==> src/rtl/fetch_queue_if.sv <==
// fetch_queue_if: memory, redirect and rf_read handshake bundle of the fetch queue (master = queue side)
interface fetch_queue_if #(
  parameter int DEPTH = 4
);
  logic [15:0] o_pc_addr;
  logic o_pc_rd;
  logic [15:0] i_pc_rddata;
  logic i_redirect;
  logic [15:0] i_redirect_pc;
  logic o_valid;
  logic [15:0] o_instr;
  logic [15:0] o_instr_pc;
  logic i_ready;
  logic [$clog2(DEPTH):0] o_count;
  modport master (
    output o_pc_addr, o_pc_rd, o_valid, o_instr, o_instr_pc, o_count,
    input i_pc_rddata, i_redirect, i_redirect_pc, i_ready
  );
  modport slave (
    input o_pc_addr, o_pc_rd, o_valid, o_instr, o_instr_pc, o_count,
    output i_pc_rddata, i_redirect, i_redirect_pc, i_ready
  );
endinterface

==> src/rtl/fetch_queue.sv <==
// fetch_queue: credit-based instruction prefetch queue with PC-tagged entries and redirect flush; FETCHQ_BYPASS_EN adds an empty-queue response bypass
module fetch_queue #(
  parameter int DEPTH = 4,
  parameter logic [15:0] RESET_PC = 16'h0000
) (
  input logic clk,
  input logic reset,
  fetch_queue_if.master bus
);
  localparam int PW = $clog2(DEPTH);
  localparam int CW = PW + 1;
  localparam int XW = CW + 1;
  typedef enum logic [1:0] {BOOT, RUN, FULL} state_t;
  state_t state_q, state_d;
  logic [15:0] fetch_pc_q, fetch_pc_d, rsp_pc_q, rsp_pc_d;
  logic [PW-1:0] wr_q, wr_d, rd_q, rd_d;
  logic [CW-1:0] count_q, count_d;
  logic inflight_q, inflight_d, drop_q, drop_d;
  logic [31:0] mem_q [DEPTH];
  logic [31:0] mem_d [DEPTH];
  logic credit, issue, push, byp, store, deq;
  always_ff @(posedge clk or negedge reset)
    if (!reset) state_q <= BOOT;
    else state_q <= state_d;
  always_comb begin
    credit = XW'(count_q) + XW'(inflight_q) < XW'(DEPTH);
    state_d = (bus.i_redirect || credit || state_q == BOOT) ? RUN : FULL;
  end
  always_comb begin
    issue = state_q == RUN && credit && !bus.i_redirect;
    bus.o_pc_rd = issue;
    bus.o_pc_addr = fetch_pc_q;
  end
  always_comb begin
    push = inflight_q && !drop_q && !bus.i_redirect;
`ifdef FETCHQ_BYPASS_EN
    byp = push && count_q == '0;
`else
    byp = 1'b0;
`endif
    bus.o_valid = !bus.i_redirect && (count_q != '0 || byp);
    {bus.o_instr_pc, bus.o_instr} = byp ? {rsp_pc_q, bus.i_pc_rddata} : mem_q[rd_q];
    bus.o_count = count_q;
    store = push && !(byp && bus.i_ready);
    deq = bus.o_valid && bus.i_ready && count_q != '0;
    mem_d = mem_q;
    if (store) mem_d[wr_q] = {rsp_pc_q, bus.i_pc_rddata};
    wr_d = bus.i_redirect ? '0 : wr_q + PW'(store);
    rd_d = bus.i_redirect ? '0 : rd_q + PW'(deq);
    count_d = bus.i_redirect ? '0 : count_q + CW'(store) - CW'(deq);
    fetch_pc_d = bus.i_redirect ? bus.i_redirect_pc : issue ? fetch_pc_q + 16'd2 : fetch_pc_q;
    rsp_pc_d = issue ? fetch_pc_q : rsp_pc_q;
    inflight_d = issue;
    drop_d = bus.i_redirect && inflight_d;
  end
  always_ff @(posedge clk or negedge reset)
    if (!reset) begin
      fetch_pc_q <= RESET_PC;
      rsp_pc_q <= '0;
      wr_q <= '0;
      rd_q <= '0;
      count_q <= '0;
      inflight_q <= 1'b0;
      drop_q <= 1'b0;
      for (int i = 0; i < DEPTH; i++) mem_q[i] <= '0;
    end else begin
      fetch_pc_q <= fetch_pc_d;
      rsp_pc_q <= rsp_pc_d;
      wr_q <= wr_d;
      rd_q <= rd_d;
      count_q <= count_d;
      inflight_q <= inflight_d;
      drop_q <= drop_d;
      mem_q <= mem_d;
    end
endmodule

==> src/flat_wrapper.sv <==
// flat-port wrapper written by rule: the top's interface ports become plain ports
module fetch_queue_flat 
#(
  parameter int DEPTH = 4,
  parameter logic [15:0] RESET_PC = 16'h0000
)
  (clk, reset, bus_o_pc_addr, bus_o_pc_rd, bus_o_valid, bus_o_instr, bus_o_instr_pc, bus_o_count, bus_i_pc_rddata, bus_i_redirect, bus_i_redirect_pc, bus_i_ready);
  fetch_queue_if #(.DEPTH(DEPTH)) bus_i ();
  input logic clk;
  input logic reset;
  output wire logic [$bits(bus_i.o_pc_addr)-1:0] bus_o_pc_addr;
  output wire logic [$bits(bus_i.o_pc_rd)-1:0] bus_o_pc_rd;
  output wire logic [$bits(bus_i.o_valid)-1:0] bus_o_valid;
  output wire logic [$bits(bus_i.o_instr)-1:0] bus_o_instr;
  output wire logic [$bits(bus_i.o_instr_pc)-1:0] bus_o_instr_pc;
  output wire logic [$bits(bus_i.o_count)-1:0] bus_o_count;
  input wire logic [$bits(bus_i.i_pc_rddata)-1:0] bus_i_pc_rddata;
  input wire logic [$bits(bus_i.i_redirect)-1:0] bus_i_redirect;
  input wire logic [$bits(bus_i.i_redirect_pc)-1:0] bus_i_redirect_pc;
  input wire logic [$bits(bus_i.i_ready)-1:0] bus_i_ready;
  assign bus_o_pc_addr = bus_i.o_pc_addr;
  assign bus_o_pc_rd = bus_i.o_pc_rd;
  assign bus_o_valid = bus_i.o_valid;
  assign bus_o_instr = bus_i.o_instr;
  assign bus_o_instr_pc = bus_i.o_instr_pc;
  assign bus_o_count = bus_i.o_count;
  assign bus_i.i_pc_rddata = bus_i_pc_rddata;
  assign bus_i.i_redirect = bus_i_redirect;
  assign bus_i.i_redirect_pc = bus_i_redirect_pc;
  assign bus_i.i_ready = bus_i_ready;
  fetch_queue #(.DEPTH(DEPTH), .RESET_PC(RESET_PC)) u_core (.clk(clk), .reset(reset), .bus(bus_i));
endmodule
==> config.mk <==
export PLATFORM = asap7
export DESIGN_NAME = fetch_queue_flat
export DESIGN_NICKNAME = d
export VERILOG_FILES = /design/src/rtl/fetch_queue_if.sv /design/src/rtl/fetch_queue.sv /design/src/flat_wrapper.sv
export SDC_FILE = /design/constraint.sdc
export NUM_CORES = 1
export LEC_CHECK = 0
export BUFFER_PORTS_ARGS = -buffer_cell BUFx4_ASAP7_75t_R
export CAP_MARGIN = 20
export CORE_ASPECT_RATIO = 1.2
export CORE_UTILIZATION = 34
export CORNER = TC
export DETAILED_ROUTE_END_ITERATION = 10
export GPL_ROUTABILITY_DRIVEN = 0
export HOLD_SLACK_MARGIN = 6.0
export PLACE_DENSITY_LB_ADDON = 0.05
export SLEW_MARGIN = 30
export SYNTH_ARGS = -nofsm -noshare
export SYNTH_HDL_FRONTEND = slang
export SYNTH_SLANG_ARGS = --single-unit
==> constraint.sdc <==
# times in ps, capacitances in fF
create_clock -name clk -period 346 [get_ports clk]
set_input_delay 86.5 -clock clk [delete_from_list [all_inputs] [get_ports clk]]
set_output_delay 86.5 -clock clk [all_outputs]
set_load 1 [all_outputs]
# Yosys cells after proc, flatten, opt, wreduce, memory -nomap -nowiden
# Cells that the tools add are included.
# totals
word_cells	53
reg_bits	171
inputBits	36
# op_classes
order_cmp	4
reduce_logical	16
n_bitwise	2
mux	12
n_eq_ne	1
addsub	6
# ops
op	count
128-bit bitwise mux	1
32-bit two-way mux	3
32-bit binary-select mux with 2-bit select	1
32-bit demux with 2-bit select	1
16-bit two-way mux	2
16-bit by 2-bit adder with 16-bit output (second input constant)	1
1-bit logical AND	9
3-bit greater-or-equal comparator (second input constant)	2
2-bit two-way mux	3
2-bit NOT with 3-bit output	2
2-bit by 1-bit adder with 2-bit output	2
3-bit by 1-bit adder with 4-bit output	1
4-bit by 3-bit less-than comparator with 1-bit output (second input constant)	1
3-bit by 1-bit adder with 3-bit output	1
3-bit by 1-bit less-than comparator with 1-bit output (second input constant)	1
3-bit two-way mux	1
3-bit nonzero test	1
3-bit by 1-bit subtractor with 3-bit output	1
2-bit by 1-bit equality test with 1-bit output (second input constant)	1
1-bit zero test	2
2-bit zero test	1
1-bit logical OR	2
2-bit nonzero test	1

# Longest topological paths before layout
# Gate-level depths: netlist of the first run.
# depth
word_depth	6
mapped_depth	7
ltp_nobuf	7

# Least setup slack after synthesis of the first run
# Ideal clock, no wire load.
# synth_timing
path_kind	in2reg
startpoint	in bus_i_redirect
endpoint	reg u_core.count_q[2], in the netlist u_core.bus.o_count[2]
arrival_ps	293.0
required_time_ps	327.2
path_slack_ps	34.2
path_stages	7
path_buffers	2
path_cell_list	BUFx2 -> BUFx2 -> OR4x1 -> FAx1 -> XNOR2x2 -> XNOR2x2 -> AND2x2
# synth_between
elab_chain_len	6
# synth_rtl
element	line	text
start, declared	flat_wrapper.sv:18	input wire logic [$bits(bus_i.i_redirect)-1:0] bus_i_redirect;
branches (longest 5 deep; another with 3-bit by 1-bit adder with 3-bit output)	n/a	
3-bit two-way mux *	fetch_queue.sv:50	count_d = bus.i_redirect ? '0 : count_q + CW'(store) - CW'(deq);
named net u_core.count_d[2]	fetch_queue.sv:17	logic [CW-1:0] count_q, count_d;
end signal, assigned	fetch_queue.sv:71	count_q <= count_d;
end, declared	fetch_queue.sv:17	
# Mark *: on every way through the listed nets, which the timed path passes.
# A chain may end at the register's enable or synchronous reset.

# Worst setup path in the final report of the first run
# layout_timing
startpoint	reg u_core.rd_q[1]
endpoint	out bus_o_instr_pc[15]
# layout_between
elab_chain_len	4
# layout_rtl
element	line	text
start, declared	fetch_queue.sv:16	logic [PW-1:0] wr_q, wr_d, rd_q, rd_d;
start signal, assigned	fetch_queue.sv:70	rd_q <= rd_d;
2-bit NOT with 3-bit output (not written as such)	fetch_queue.sv:42	{bus.o_instr_pc, bus.o_instr} = byp ? {rsp_pc_q, bus.i_pc_rddata} : mem_q[rd_q];
32-bit binary-select mux with 2-bit select	fetch_queue.sv:42	
32-bit two-way mux (not written as such) (2 in a row)	fetch_queue.sv:42	
end, declared	flat_wrapper.sv:15	output wire logic [$bits(bus_i.o_instr_pc)-1:0] bus_o_instr_pc;
# No other way between the ends. The select of a mux whose other input is x is not followed.

==> summary.txt, run 1 <==
area of the mapped netlist: 128 µm²
DRC: 0
worst r2r src: u_core.bus.o_count[0]
critical path capture point type: output pin
Routed Antenna Nets: 0
Synth cell types: 33
Mapped Cells: 891
Die H: 23.3 µm
Max Clk Rate: 2470 MHz
Final Max Tran Viols: 0
grt total ovfl: 0
clock root cell: BUFx4
P&R area growth vs syn: 22.5%
vias: 8776
period utilization: 1.17
PD cells: 16500 mW/mm²
Final Hold Viols: 0
Critical Path Fanout Max: 6
CP arrival: 318 ps
# IOs: 89
M2 wire length: 1300 µm
chip width: 19.7 µm
CP top delay family: buffers and inverters
RSZ-0062 raised after global routing: true
Worst-Margin Slew: 130 ps
CTS tree: done
Worst Setup SP: u_core.rd_q[1]
Worst R2R Setup Slack: 22 ps
CP Class: reg2out
non-filler cells, final: 1321
final wirelength: 3000 µm
Slew HR: 0.595
M3 routed WL: 1470 µm
first drt pass iteration count: 4
CTS Buffer Depth: 2
area post-placement: 148 µm²
share of post-route cells with drive strength above 1: 0.313
total power: 0.00260 W
HP Class: in2async
Crit path depth: 6
crit-path max cell delay: 69 ps
ant diodes: 0
Max Cap Viol: 0
WL/cell: 2.27 µm
r2r worst-path depth: 8
DR vias/cell: 6.64
DRT iter0 DRCs: 229
H-tree levels: 4
Startpoint Class: register
worst-skew pair later-pin latency: 87 ps
status: complete, but fails checks
Worst path slowest cell: DFFASRHQNx1
first-pass GRT wire length: 4540 µm
setup_tns: -1680 ps
failing checks: negative setup slack
YS warnings: 1
# port buffers: 88
fin crit period: 405 ps
crit path cell chain: BUFx6f -> BUFx12f -> BUFx16f -> OA211x2 -> AO21x1 -> BUFx4f
Total GRT Usage: 0.0800
WP buf/inv: 4
Avg Cell Area, Syn: 0.144 µm²
die area: 460 µm²
M4 routed WL: 178 µm
cell count after placement: 1271
number of global-route vias before repair: 8103
Peak VDD IR: 3760 µV
NumNets Final: 1194
final setup fails: 33
#FFs+latches synth: 170
Cell Rows: 78
sequential fraction of the synthesis area: 0.502
Initial Util: 0.345
clk slew on worst S/H paths: 17 ps
Max Clock Skew: 5.76 ps
core area: 372 µm²
final setup margin: -58.6 ps
CP required: 260 ps
cell area after layout: 157 µm²
Pleak: 123 nW
TritonCTS Buffers: 17
Sinks on Clock Net: 170
final HPWL from detailed placement: 1820 µm
reg2reg end: u_core.bus.o_count[2]
worst slack, placed: 8.97 ps
largest net degree at the start of global routing: 57
fillers: 1958
[metal layers]
layer | up-vias | track usage | share of wire
M2 | 5110 | 0.189 | 0.43
M3 | 333 | 0.163 | 0.49
M7 | - | 0 | 0
M1 | 3284 | - | -
M6 | 0 | 0 | 0
M5 | 0 | 0.0171 | 0.017
M4 | 49 | 0.0223 | 0.059
[layout make-up]
type	count	area [µm²]	area share
well taps	156	4.55	0.0289
repair buffers	142	16.8	0.107
clock buffers	22	4.33	0.0275
multi-input cells	562	55.1	0.350
inverters	94	4.17	0.0265
tie cells	170	7.44	0.0473
clock inverters	5	0.437	0.00278
flip-flops and latches	170	64.4	0.410
[sequential cells by signal, summed over array words and instances, names as in the netlist]
name	cells
u_core.mem_q	128
u_core.bus.o_pc_addr	16
u_core.rsp_pc_q	16
u_core.bus.o_count	3
u_core.rd_q	2
u_core.state_q	2
u_core.wr_q	2
u_core.inflight_q	1
[cells in the mapped netlist (all sizes together)]
master     number  area, µm²
AND2           76       6.65
AND3            8      0.700
AND4            2      0.204
AND5            1      0.117
AO21          133       11.6
AO22            3      0.394
AO221           2      0.306
AO31            6       1.40
AOI21          33       3.85
BUF            64       4.90
DFFASRHQN     170       64.4
FA              1      0.204
INV            94       4.14
NAND2          82       7.17
NOR2           71       6.21
NOR3            3      0.481
OA21           53       5.41
OA211          37       4.32
OA221           2      0.467
OA31            1      0.219
OAI21           5      0.583
OR2             8      0.700
OR3            10      0.875
OR4            14       1.43
OR5             6      0.700
TIEHI           1     0.0437
XNOR2           3      0.481
XOR2            2      0.321
[placed cells by master, fill, tap and decap left out, types with 2 or more instances in the layout]
cell type	instances
AND2x2	76
AND3x1	8
AND4x1	2
AO21x1	133
AO22x1	3
AO31x2	6
AOI21x1	33
BUFx10	20
BUFx12f	5
BUFx16f	4
BUFx3	32
BUFx4	72
BUFx4f	16
BUFx6f	11
BUFx8	2
DFFASRHQNx1	170
INVx1	91
INVx2	2
INVx3	2
INVx4	3
NAND2x1	78
NAND2x2	4
NOR2x1	71
NOR3x1	3
OA211x2	37
OA21x2	53
OA221x2	2
OAI21x1	5
OR2x2	8
OR3x1	10
OR4x1	14
OR5x1	6
TIEHIx1	170
XNOR2x2	3
XOR2x2	2
[what timing repair did]
item	4_1_cts	5_1_grt
hold buffers	1	0
endpoints found under the hold margin	25	0
cloned	4	5
pin swaps	2	11
endpoints found under the setup margin	33	35
setup buffers	10	4
gates resized for setup	15	27
[worst register-to-register path: cells and delay by family, from the launching register on]
kind,cells,stage delay [ps]
xor+xnor,2,70
flops,1,68
simple gates,2,62
compound gates,2,53
buf+inv,1,30
fa+ha+maj,1,27
[report_power, final]
part	leakage (nW)	internal, W	switching, W	total (W)
Sequential	31.0	0.000937	0.000200	0.00114
Clock	6.94	0.000264	0.000218	0.000482
Combinational	84.6	0.000560	0.000419	0.000979
[worst max path at each step]
stage	end	slack [ps]
global placement	u_core.bus.o_count[2]	10
finish	bus_o_instr_pc[15]	-59
detailed placement	u_core.bus.o_count[2]	9
floorplan	u_core.bus.o_count[2]	34
CTS	bus_o_instr_pc[15]	-58
global route	bus_o_instr[2]	-71
[cell families after synthesis]
| kind of cell | count (synthesis) | share of synthesized area |
|---|---|---|
| flip-flops | 170 | 0.502 |
| buffers and inverters | 158 | 0.0704 |
| AO/OA/AOI/OAI | 275 | 0.223 |
| adder cells (fa/ha/maj) | 1 | 0.00159 |
| other | 1 | 0.000341 |
| XOR/XNOR | 5 | 0.00625 |
| AND/OR/NAND/NOR | 281 | 0.197 |
[through the flow]
| step | utilization | hold slack, ps |
|---|---|---|
| after floorplan | - | 58.2 |
| after CTS | 0.416 | 17.9 |
| final | 0.423 | 20.2 |
| after detailed placement | 0.398 | 60.1 |
| after global placement | 0.398 | 59.4 |
| after global routing | 0.423 | 15.0 |
(Power assumes the default switching activity.)
==> run 2: changes to the inputs <==
- clock period: 346 -> 370 ps (I/O delays scaled with it)
==> summary.txt, run 2 (synthesis gave the netlist of run 1 again) <==
Slew HR: 0.551 (was 0.595)
clock root cell: BUFx4 (unchanged)
DR vias/cell: 6.62 (was 6.64)
CP arrival: 311 ps (was 318 ps)
# port buffers: 88 (unchanged)
Critical Path Fanout Max: 8 (was 6)
RSZ-0062 raised after global routing: true (unchanged)
ant diodes: 0 (unchanged)
clk slew on worst S/H paths: 16 ps (was 17 ps)
final HPWL from detailed placement: 1790 µm (was 1820 µm)
number of global-route vias before repair: 7952 (was 8103)
Final Max Tran Viols: 0 (unchanged)
DRT iter0 DRCs: 190 (was 229)
Max Cap Viol: 0 (unchanged)
core area: 372 µm² (unchanged)
NumNets Final: 1180 (was 1194)
PD cells: 15600 mW/mm² (was 16500 mW/mm²)
final setup margin: -33.4 ps (was -58.6 ps)
final setup fails: 32 (was 33)
Final Hold Viols: 0 (unchanged)
period utilization: 1.09
final wirelength: 2980 µm (was 3000 µm)
Startpoint Class: register (unchanged)
Util after Layout: 0.417 (was 0.423)
TritonCTS Buffers: 17 (unchanged)
CP Class: reg2out (unchanged)
share of post-route cells with drive strength above 1: 0.308 (was 0.313)
CTS Buffer Depth: 2 (unchanged)
fin crit period: 403 ps
CTS tree: done (unchanged)
non-filler cells, final: 1311 (was 1321)
Top reg by flops: u_core.mem_q (unchanged)
HP Class: in2async (unchanged)
first-pass GRT wire length: 4420 µm (was 4540 µm)
fillers: 1978 (was 1958)
cell count after placement: 1264 (was 1271)
Peak VDD IR: 3140 µV (was 3760 µV)
first drt pass iteration count: 4 (unchanged)
largest net degree at the start of global routing: 67 (was 57)
Total GRT Usage: 0.0778 (was 0.0800)
most frequent cells in the layout: DFFASRHQNx1 (170), TIEHIx1 (170), AO21x1 (133), INVx1 (92), BUFx4 (77) (was DFFASRHQNx1 (170), TIEHIx1 (170), AO21x1 (133), INVx1 (91), NAND2x1 (78))
H-tree levels: 4 (unchanged)
# IOs: 89 (unchanged)
worst-skew pair later-pin latency: 86 ps (was 87 ps)
Die H: 23.3 µm (unchanged)
P&R area growth vs syn: 20.8% (was 22.5%)
Max Clock Skew: 5.35 ps (was 5.76 ps)
Routed Antenna Nets: 0 (unchanged)
worst r2r src: u_core.bus.o_count[0] (unchanged)
Sinks on Clock Net: 170 (unchanged)
grt total ovfl: 0 (unchanged)
die area: 460 µm² (unchanged)
DRC: 0 (unchanged)
status: complete, but fails checks (unchanged)
Initial Util: 0.345 (unchanged)
critical path capture point type: output pin (unchanged)
reg2reg end: u_core.bus.o_count[2] (unchanged)
Pleak: 116 nW (was 123 nW)
Cell Rows: 78 (unchanged)
WL/cell: 2.27 µm (about the same)
vias: 8674 (was 8776)
Worst R2R Setup Slack: 42 ps (was 22 ps)
Max Clk Rate: 2480 MHz
failing checks: negative setup slack (unchanged)
max FFs per register: 128 (unchanged)
chip width: 19.7 µm (unchanged)
Worst-Margin Slew: 144 ps (was 130 ps)
r2r worst-path depth: 8 (unchanged)
CP required: 278 ps (was 260 ps)
run 2: cell count changes in the layout (fill, tap and decap cells not counted), sizes merged:
cell  previous run  this run
BUF            164       154
run 2: worst max path at each step:
stage | startpoint | slack (ps) | to | depth (start not counted)
6_report | u_core.rd_q[1] | -33 | bus_o_instr_pc[7] | 7
5_1_grt | u_core.rd_q[1] | -46 | bus_o_instr[9] | 7
4_1_cts | u_core.rd_q[1] | -43 | bus_o_instr_pc[6] | 6
3_5_place_dp | bus_i_redirect | 22 | u_core.bus.o_count[2] | 8
3_3_place_gp | bus_i_redirect | 23 | u_core.bus.o_count[2] | 8
2_1_floorplan | bus_i_redirect | 52 | u_core.bus.o_count[2] | 7
run 2: final cells by class:
cell class                      count  area (µm²)  share of cell area
Multi-Input combinational cell    562        55.2               0.356
Sequential cell                   170        64.4               0.416
Clock inverter                      5       0.394             0.00254
Inverter                           94        4.14              0.0267
Tie cell                          170        7.44              0.0479
Tap cell                          156        4.55              0.0293
Timing Repair Buffer              128        14.4              0.0926
Clock buffer                       26        4.59              0.0296
run 2: metrics by stage:
| stage | setup slack, ps | hold slack, ps | area [µm²] | TNS (ps) | total power, W |
|---|---|---|---|---|---|
| final | -33.4 | 28.0 | 155 | -893 | 0.00242 |
| after global routing | -46.1 | 23.0 | 155 | -1324 | 0.00251 |
| after CTS | -42.9 | 9.89 | 153 | -1259 | 0.00242 |
| after detailed placement | 21.5 | 59.9 | 147 | 0 | 0.00196 |
| after global placement | 22.9 | 59.7 | 147 | 0 | 0.00195 |
| after floorplan | 52.2 | 58.2 | 136 | 0 | 0.00172 |
run 2: power breakdown:
part           total (W)  switching [W]  internal [W]  leakage (nW)
logic           0.000896       0.000383      0.000512          78.2
clock network   0.000456       0.000202      0.000254          7.07
registers        0.00107       0.000189      0.000876          31.0
run 2: what timing repair did:
item,CTS,global route
endpoints found under the setup margin,33,33
hold buffers,0,1
cloned,2,4
gates resized for setup,7,32
setup buffers,7,2
pin swaps,2,8
hold endpoints to repair,0,4
run 2: critical path: stages, from the launching register on:
cell and delay [ps]:
DFFASRHQNx1 59, BUFx6f 24, BUFx12f 20, BUFx12f 23, NAND2x1 9, OA211x2 35, AO21x1 26, BUFx4f 21
run 2: metal layers:
metal	part of all wire	vias to the layer above	routed length, µm	global-route usage
M5	0.017	0	51	0.0172
M4	0.053	40	158	0.0215
M1	-	3260	-	-
M3	0.49	306	1460	0.158
M6	0	0	0	0
M2	0.44	5068	1310	0.184
M7	0	-	0	0
==> run 3: changes to the inputs <==
- CORE_ASPECT_RATIO: 1.2 -> 0.5
- SKIP_LAST_GASP: default -> 1
- clock period: 370 -> 455 ps (I/O delays scaled with it)
==> summary.txt, run 3 (synthesis gave the netlist of run 1 again) <==
CP required: 341 ps (was 278 ps)
ant diodes: 0 (unchanged)
Sw Ratio: 0.319 (was 0.320)
setup_tns: 0 ps (was -893 ps)
clock root cell: BUFx8 (was BUFx4)
Startpoint Class: register (unchanged)
Internal Power: 0.00141 W (was 0.00164 W)
final HPWL from detailed placement: 1790 µm (about the same)
first-pass GRT wire length: 4400 µm (was 4420 µm)
Clock power frac: 0.240 (was 0.189)
total power: 0.00207 W (was 0.00242 W)
number of global-route vias before repair: 8030 (was 7952)
fillers: 1898 (was 1978)
CP Class: reg2out (unchanged)
vias: 8704 (was 8674)
Flop pwr share: 0.420 (was 0.441)
Die H: 15.7 µm (was 23.3 µm)
CTS tree: done (unchanged)
# port buffers: 88 (unchanged)
critical path capture point type: output pin (unchanged)
core area: 370 µm² (was 372 µm²)
Max Cap Viol: 0 (unchanged)
M4 routed WL: 167 µm (was 158 µm)
Final Max Tran Viols: 0 (unchanged)
Sinks on Clock Net: 170 (unchanged)
share of post-route cells with drive strength above 1: 0.291 (was 0.308)
Max Clock Skew: 7.43 ps (was 5.35 ps)
Peak VDD IR: 3950 µV (was 3140 µV)
CP arrival: 330 ps (was 311 ps)
die area: 464 µm² (was 460 µm²)
largest net degree at the start of global routing: 105 (was 67)
worst-skew pair later-pin latency: 80 ps (was 86 ps)
first drt pass iteration count: 4 (unchanged)
Slew HR: 0.348 (was 0.551)
WL/cell: 2.27 µm (about the same)
CTS Buffer Depth: 2 (unchanged)
Initial Util: 0.347 (was 0.345)
Max Clk Rate: 2250 MHz
Util after Layout: 0.414 (was 0.417)
Critical Path Fanout Max: 52 (was 8)
crit-path max cell delay: 77 ps (was 59 ps)
Total GRT Usage: 0.0759 (was 0.0778)
DRC: 0 (unchanged)
area post-placement: 145 µm² (was 147 µm²)
Routed Antenna Nets: 0 (unchanged)
TritonCTS Buffers: 17 (unchanged)
NumNets Final: 1160 (was 1180)
# IOs: 89 (unchanged)
DRT iter0 DRCs: 168 (was 190)
M2 wire length: 1300 µm (was 1310 µm)
crit path cell chain: BUFx24 -> OA211x2 -> AO21x1 -> BUFx4 (was BUFx6f -> BUFx12f -> BUFx12f -> NAND2x1 -> OA211x2 -> AO21x1 -> BUFx4f)
H-tree levels: 4 (unchanged)
Pleak: 113 nW (was 116 nW)
clk slew on worst S/H paths: 14 ps (was 16 ps)
WP buf/inv: 2 (was 4)
status: finished, final reports clean (was complete, but fails checks)
final setup fails: 0 (was 32)
combinational fraction of design power: 0.340 (was 0.371)
RSZ-0062 raised after global routing: true (unchanged)
chip width: 29.5 µm (was 19.7 µm)
most frequent cells in the layout: DFFASRHQNx1 (170), TIEHIx1 (170), AO21x1 (133), INVx1 (92), BUFx4 (87) (was DFFASRHQNx1 (170), TIEHIx1 (170), AO21x1 (133), INVx1 (92), BUFx4 (77))
final wirelength: 2860 µm (was 2980 µm)
HP Class: in2async (unchanged)
Worst path slowest cell: DFFASRHQNx1 (unchanged)
grt total ovfl: 0 (unchanged)
fin crit period: 444 ps
DR vias/cell: 6.90 (was 6.62)
Worst-Margin Slew: 209 ps (was 144 ps)
M3 routed WL: 1330 µm (was 1460 µm)
P&R area growth vs syn: 19.3% (was 20.8%)
cell area after layout: 153 µm² (was 155 µm²)
CP top delay family: flip-flops (was buffers and inverters)
Sw Pwr: 0.000662 W (was 0.000774 W)
Cell Rows: 50 (was 78)
worst slack, placed: 58.8 ps (was 21.5 ps)
Final Hold Viols: 0 (unchanged)
period utilization: 0.975
Top reg by flops: u_core.mem_q (unchanged)
PD cells: 13500 mW/mm² (was 15600 mW/mm²)
max FFs per register: 128 (unchanged)
final setup margin: 11.4 ps (was -33.4 ps)
run 3: changes by cell type in the layout (fill, tap and decap cells not counted), sizes merged:
| cell | previous run | this run |
|---|---|---|
| BUF | 154 | 129 |
| INV | 99 | 105 |
run 3: per-stage QoR:
step | cells | hold WS (ps)
after floorplan | 1060 | 58.2
final | 1262 | 32.8
after global routing | 1262 | 29.6
after detailed placement | 1228 | 60.0
after global placement | 1228 | 59.6
after CTS | 1260 | 36.1
run 3: worst register-to-register path, stage delays in order, from the launching register on:
cell and delay [ps]:
DFFASRHQNx1 81, AO31x2 34, OA21x2 30, OR4x1 43, FAx1 26, XNOR2x2 42, XNOR2x2 28, AND2x2 19
run 3: cell type report:
class	count	area [µm²]	area share
sequential	170	64.4	0.421
tie	170	7.44	0.0486
clock buffer	21	6.09	0.0398
tap	126	3.67	0.0240
timing repair buffer	108	11.5	0.0751
clock inverter	11	1.02	0.00666
inverter	94	4.14	0.0270
multi-input combinational	562	54.8	0.358
run 3: routing by layer:
metal  up-vias  track usage  part of all wire
M1        3221            -                 -
M2        5067        0.191              0.46
M3         342        0.142              0.46
M4          74       0.0212             0.058
M5           0       0.0175             0.022
M6           0            0                 0
M7           -            0                 0
run 3: power by group through the flow:
stage	combinational (W)	sequential, W	clock (W)
2_1_floorplan	0.000546	0.000855	0
3_3_place_gp	0.000702	0.000880	0
3_5_place_dp	0.000706	0.000881	0
4_1_cts	0.000710	0.000872	0.000506
5_1_grt	0.000747	0.000885	0.000521
6_report	0.000704	0.000871	0.000498
run 3: worst paths after layout:
| check | start | endpoint | slack, ps | cells past startpoint |
|---|---|---|---|---|
| max reg2reg | u_core.bus.o_count[0] | u_core.bus.o_count[2] | 132 | 7 |
| min | reset | u_core.bus.o_pc_addr[5] | 33 | 1 |
| min reg2reg | u_core.mem_q[62] | u_core.mem_q[62] | 59 | 1 |
| max in group asynchronous | reset | u_core.mem_q[18] | 282 | 2 |
| min in group clk | u_core.mem_q[62] | u_core.mem_q[62] | 59 | 1 |
| max | u_core.rd_q[1] | bus_o_instr[3] | 11 | 4 |
run 3: repair_timing:
action | 4_1_cts | 5_1_grt
hold buffers | 0 | 0
hold endpoints to repair | 0 | 0
setup endpoints to repair | 0 | 19
setup buffers | 0 | 1
resized for setup | 0 | 4
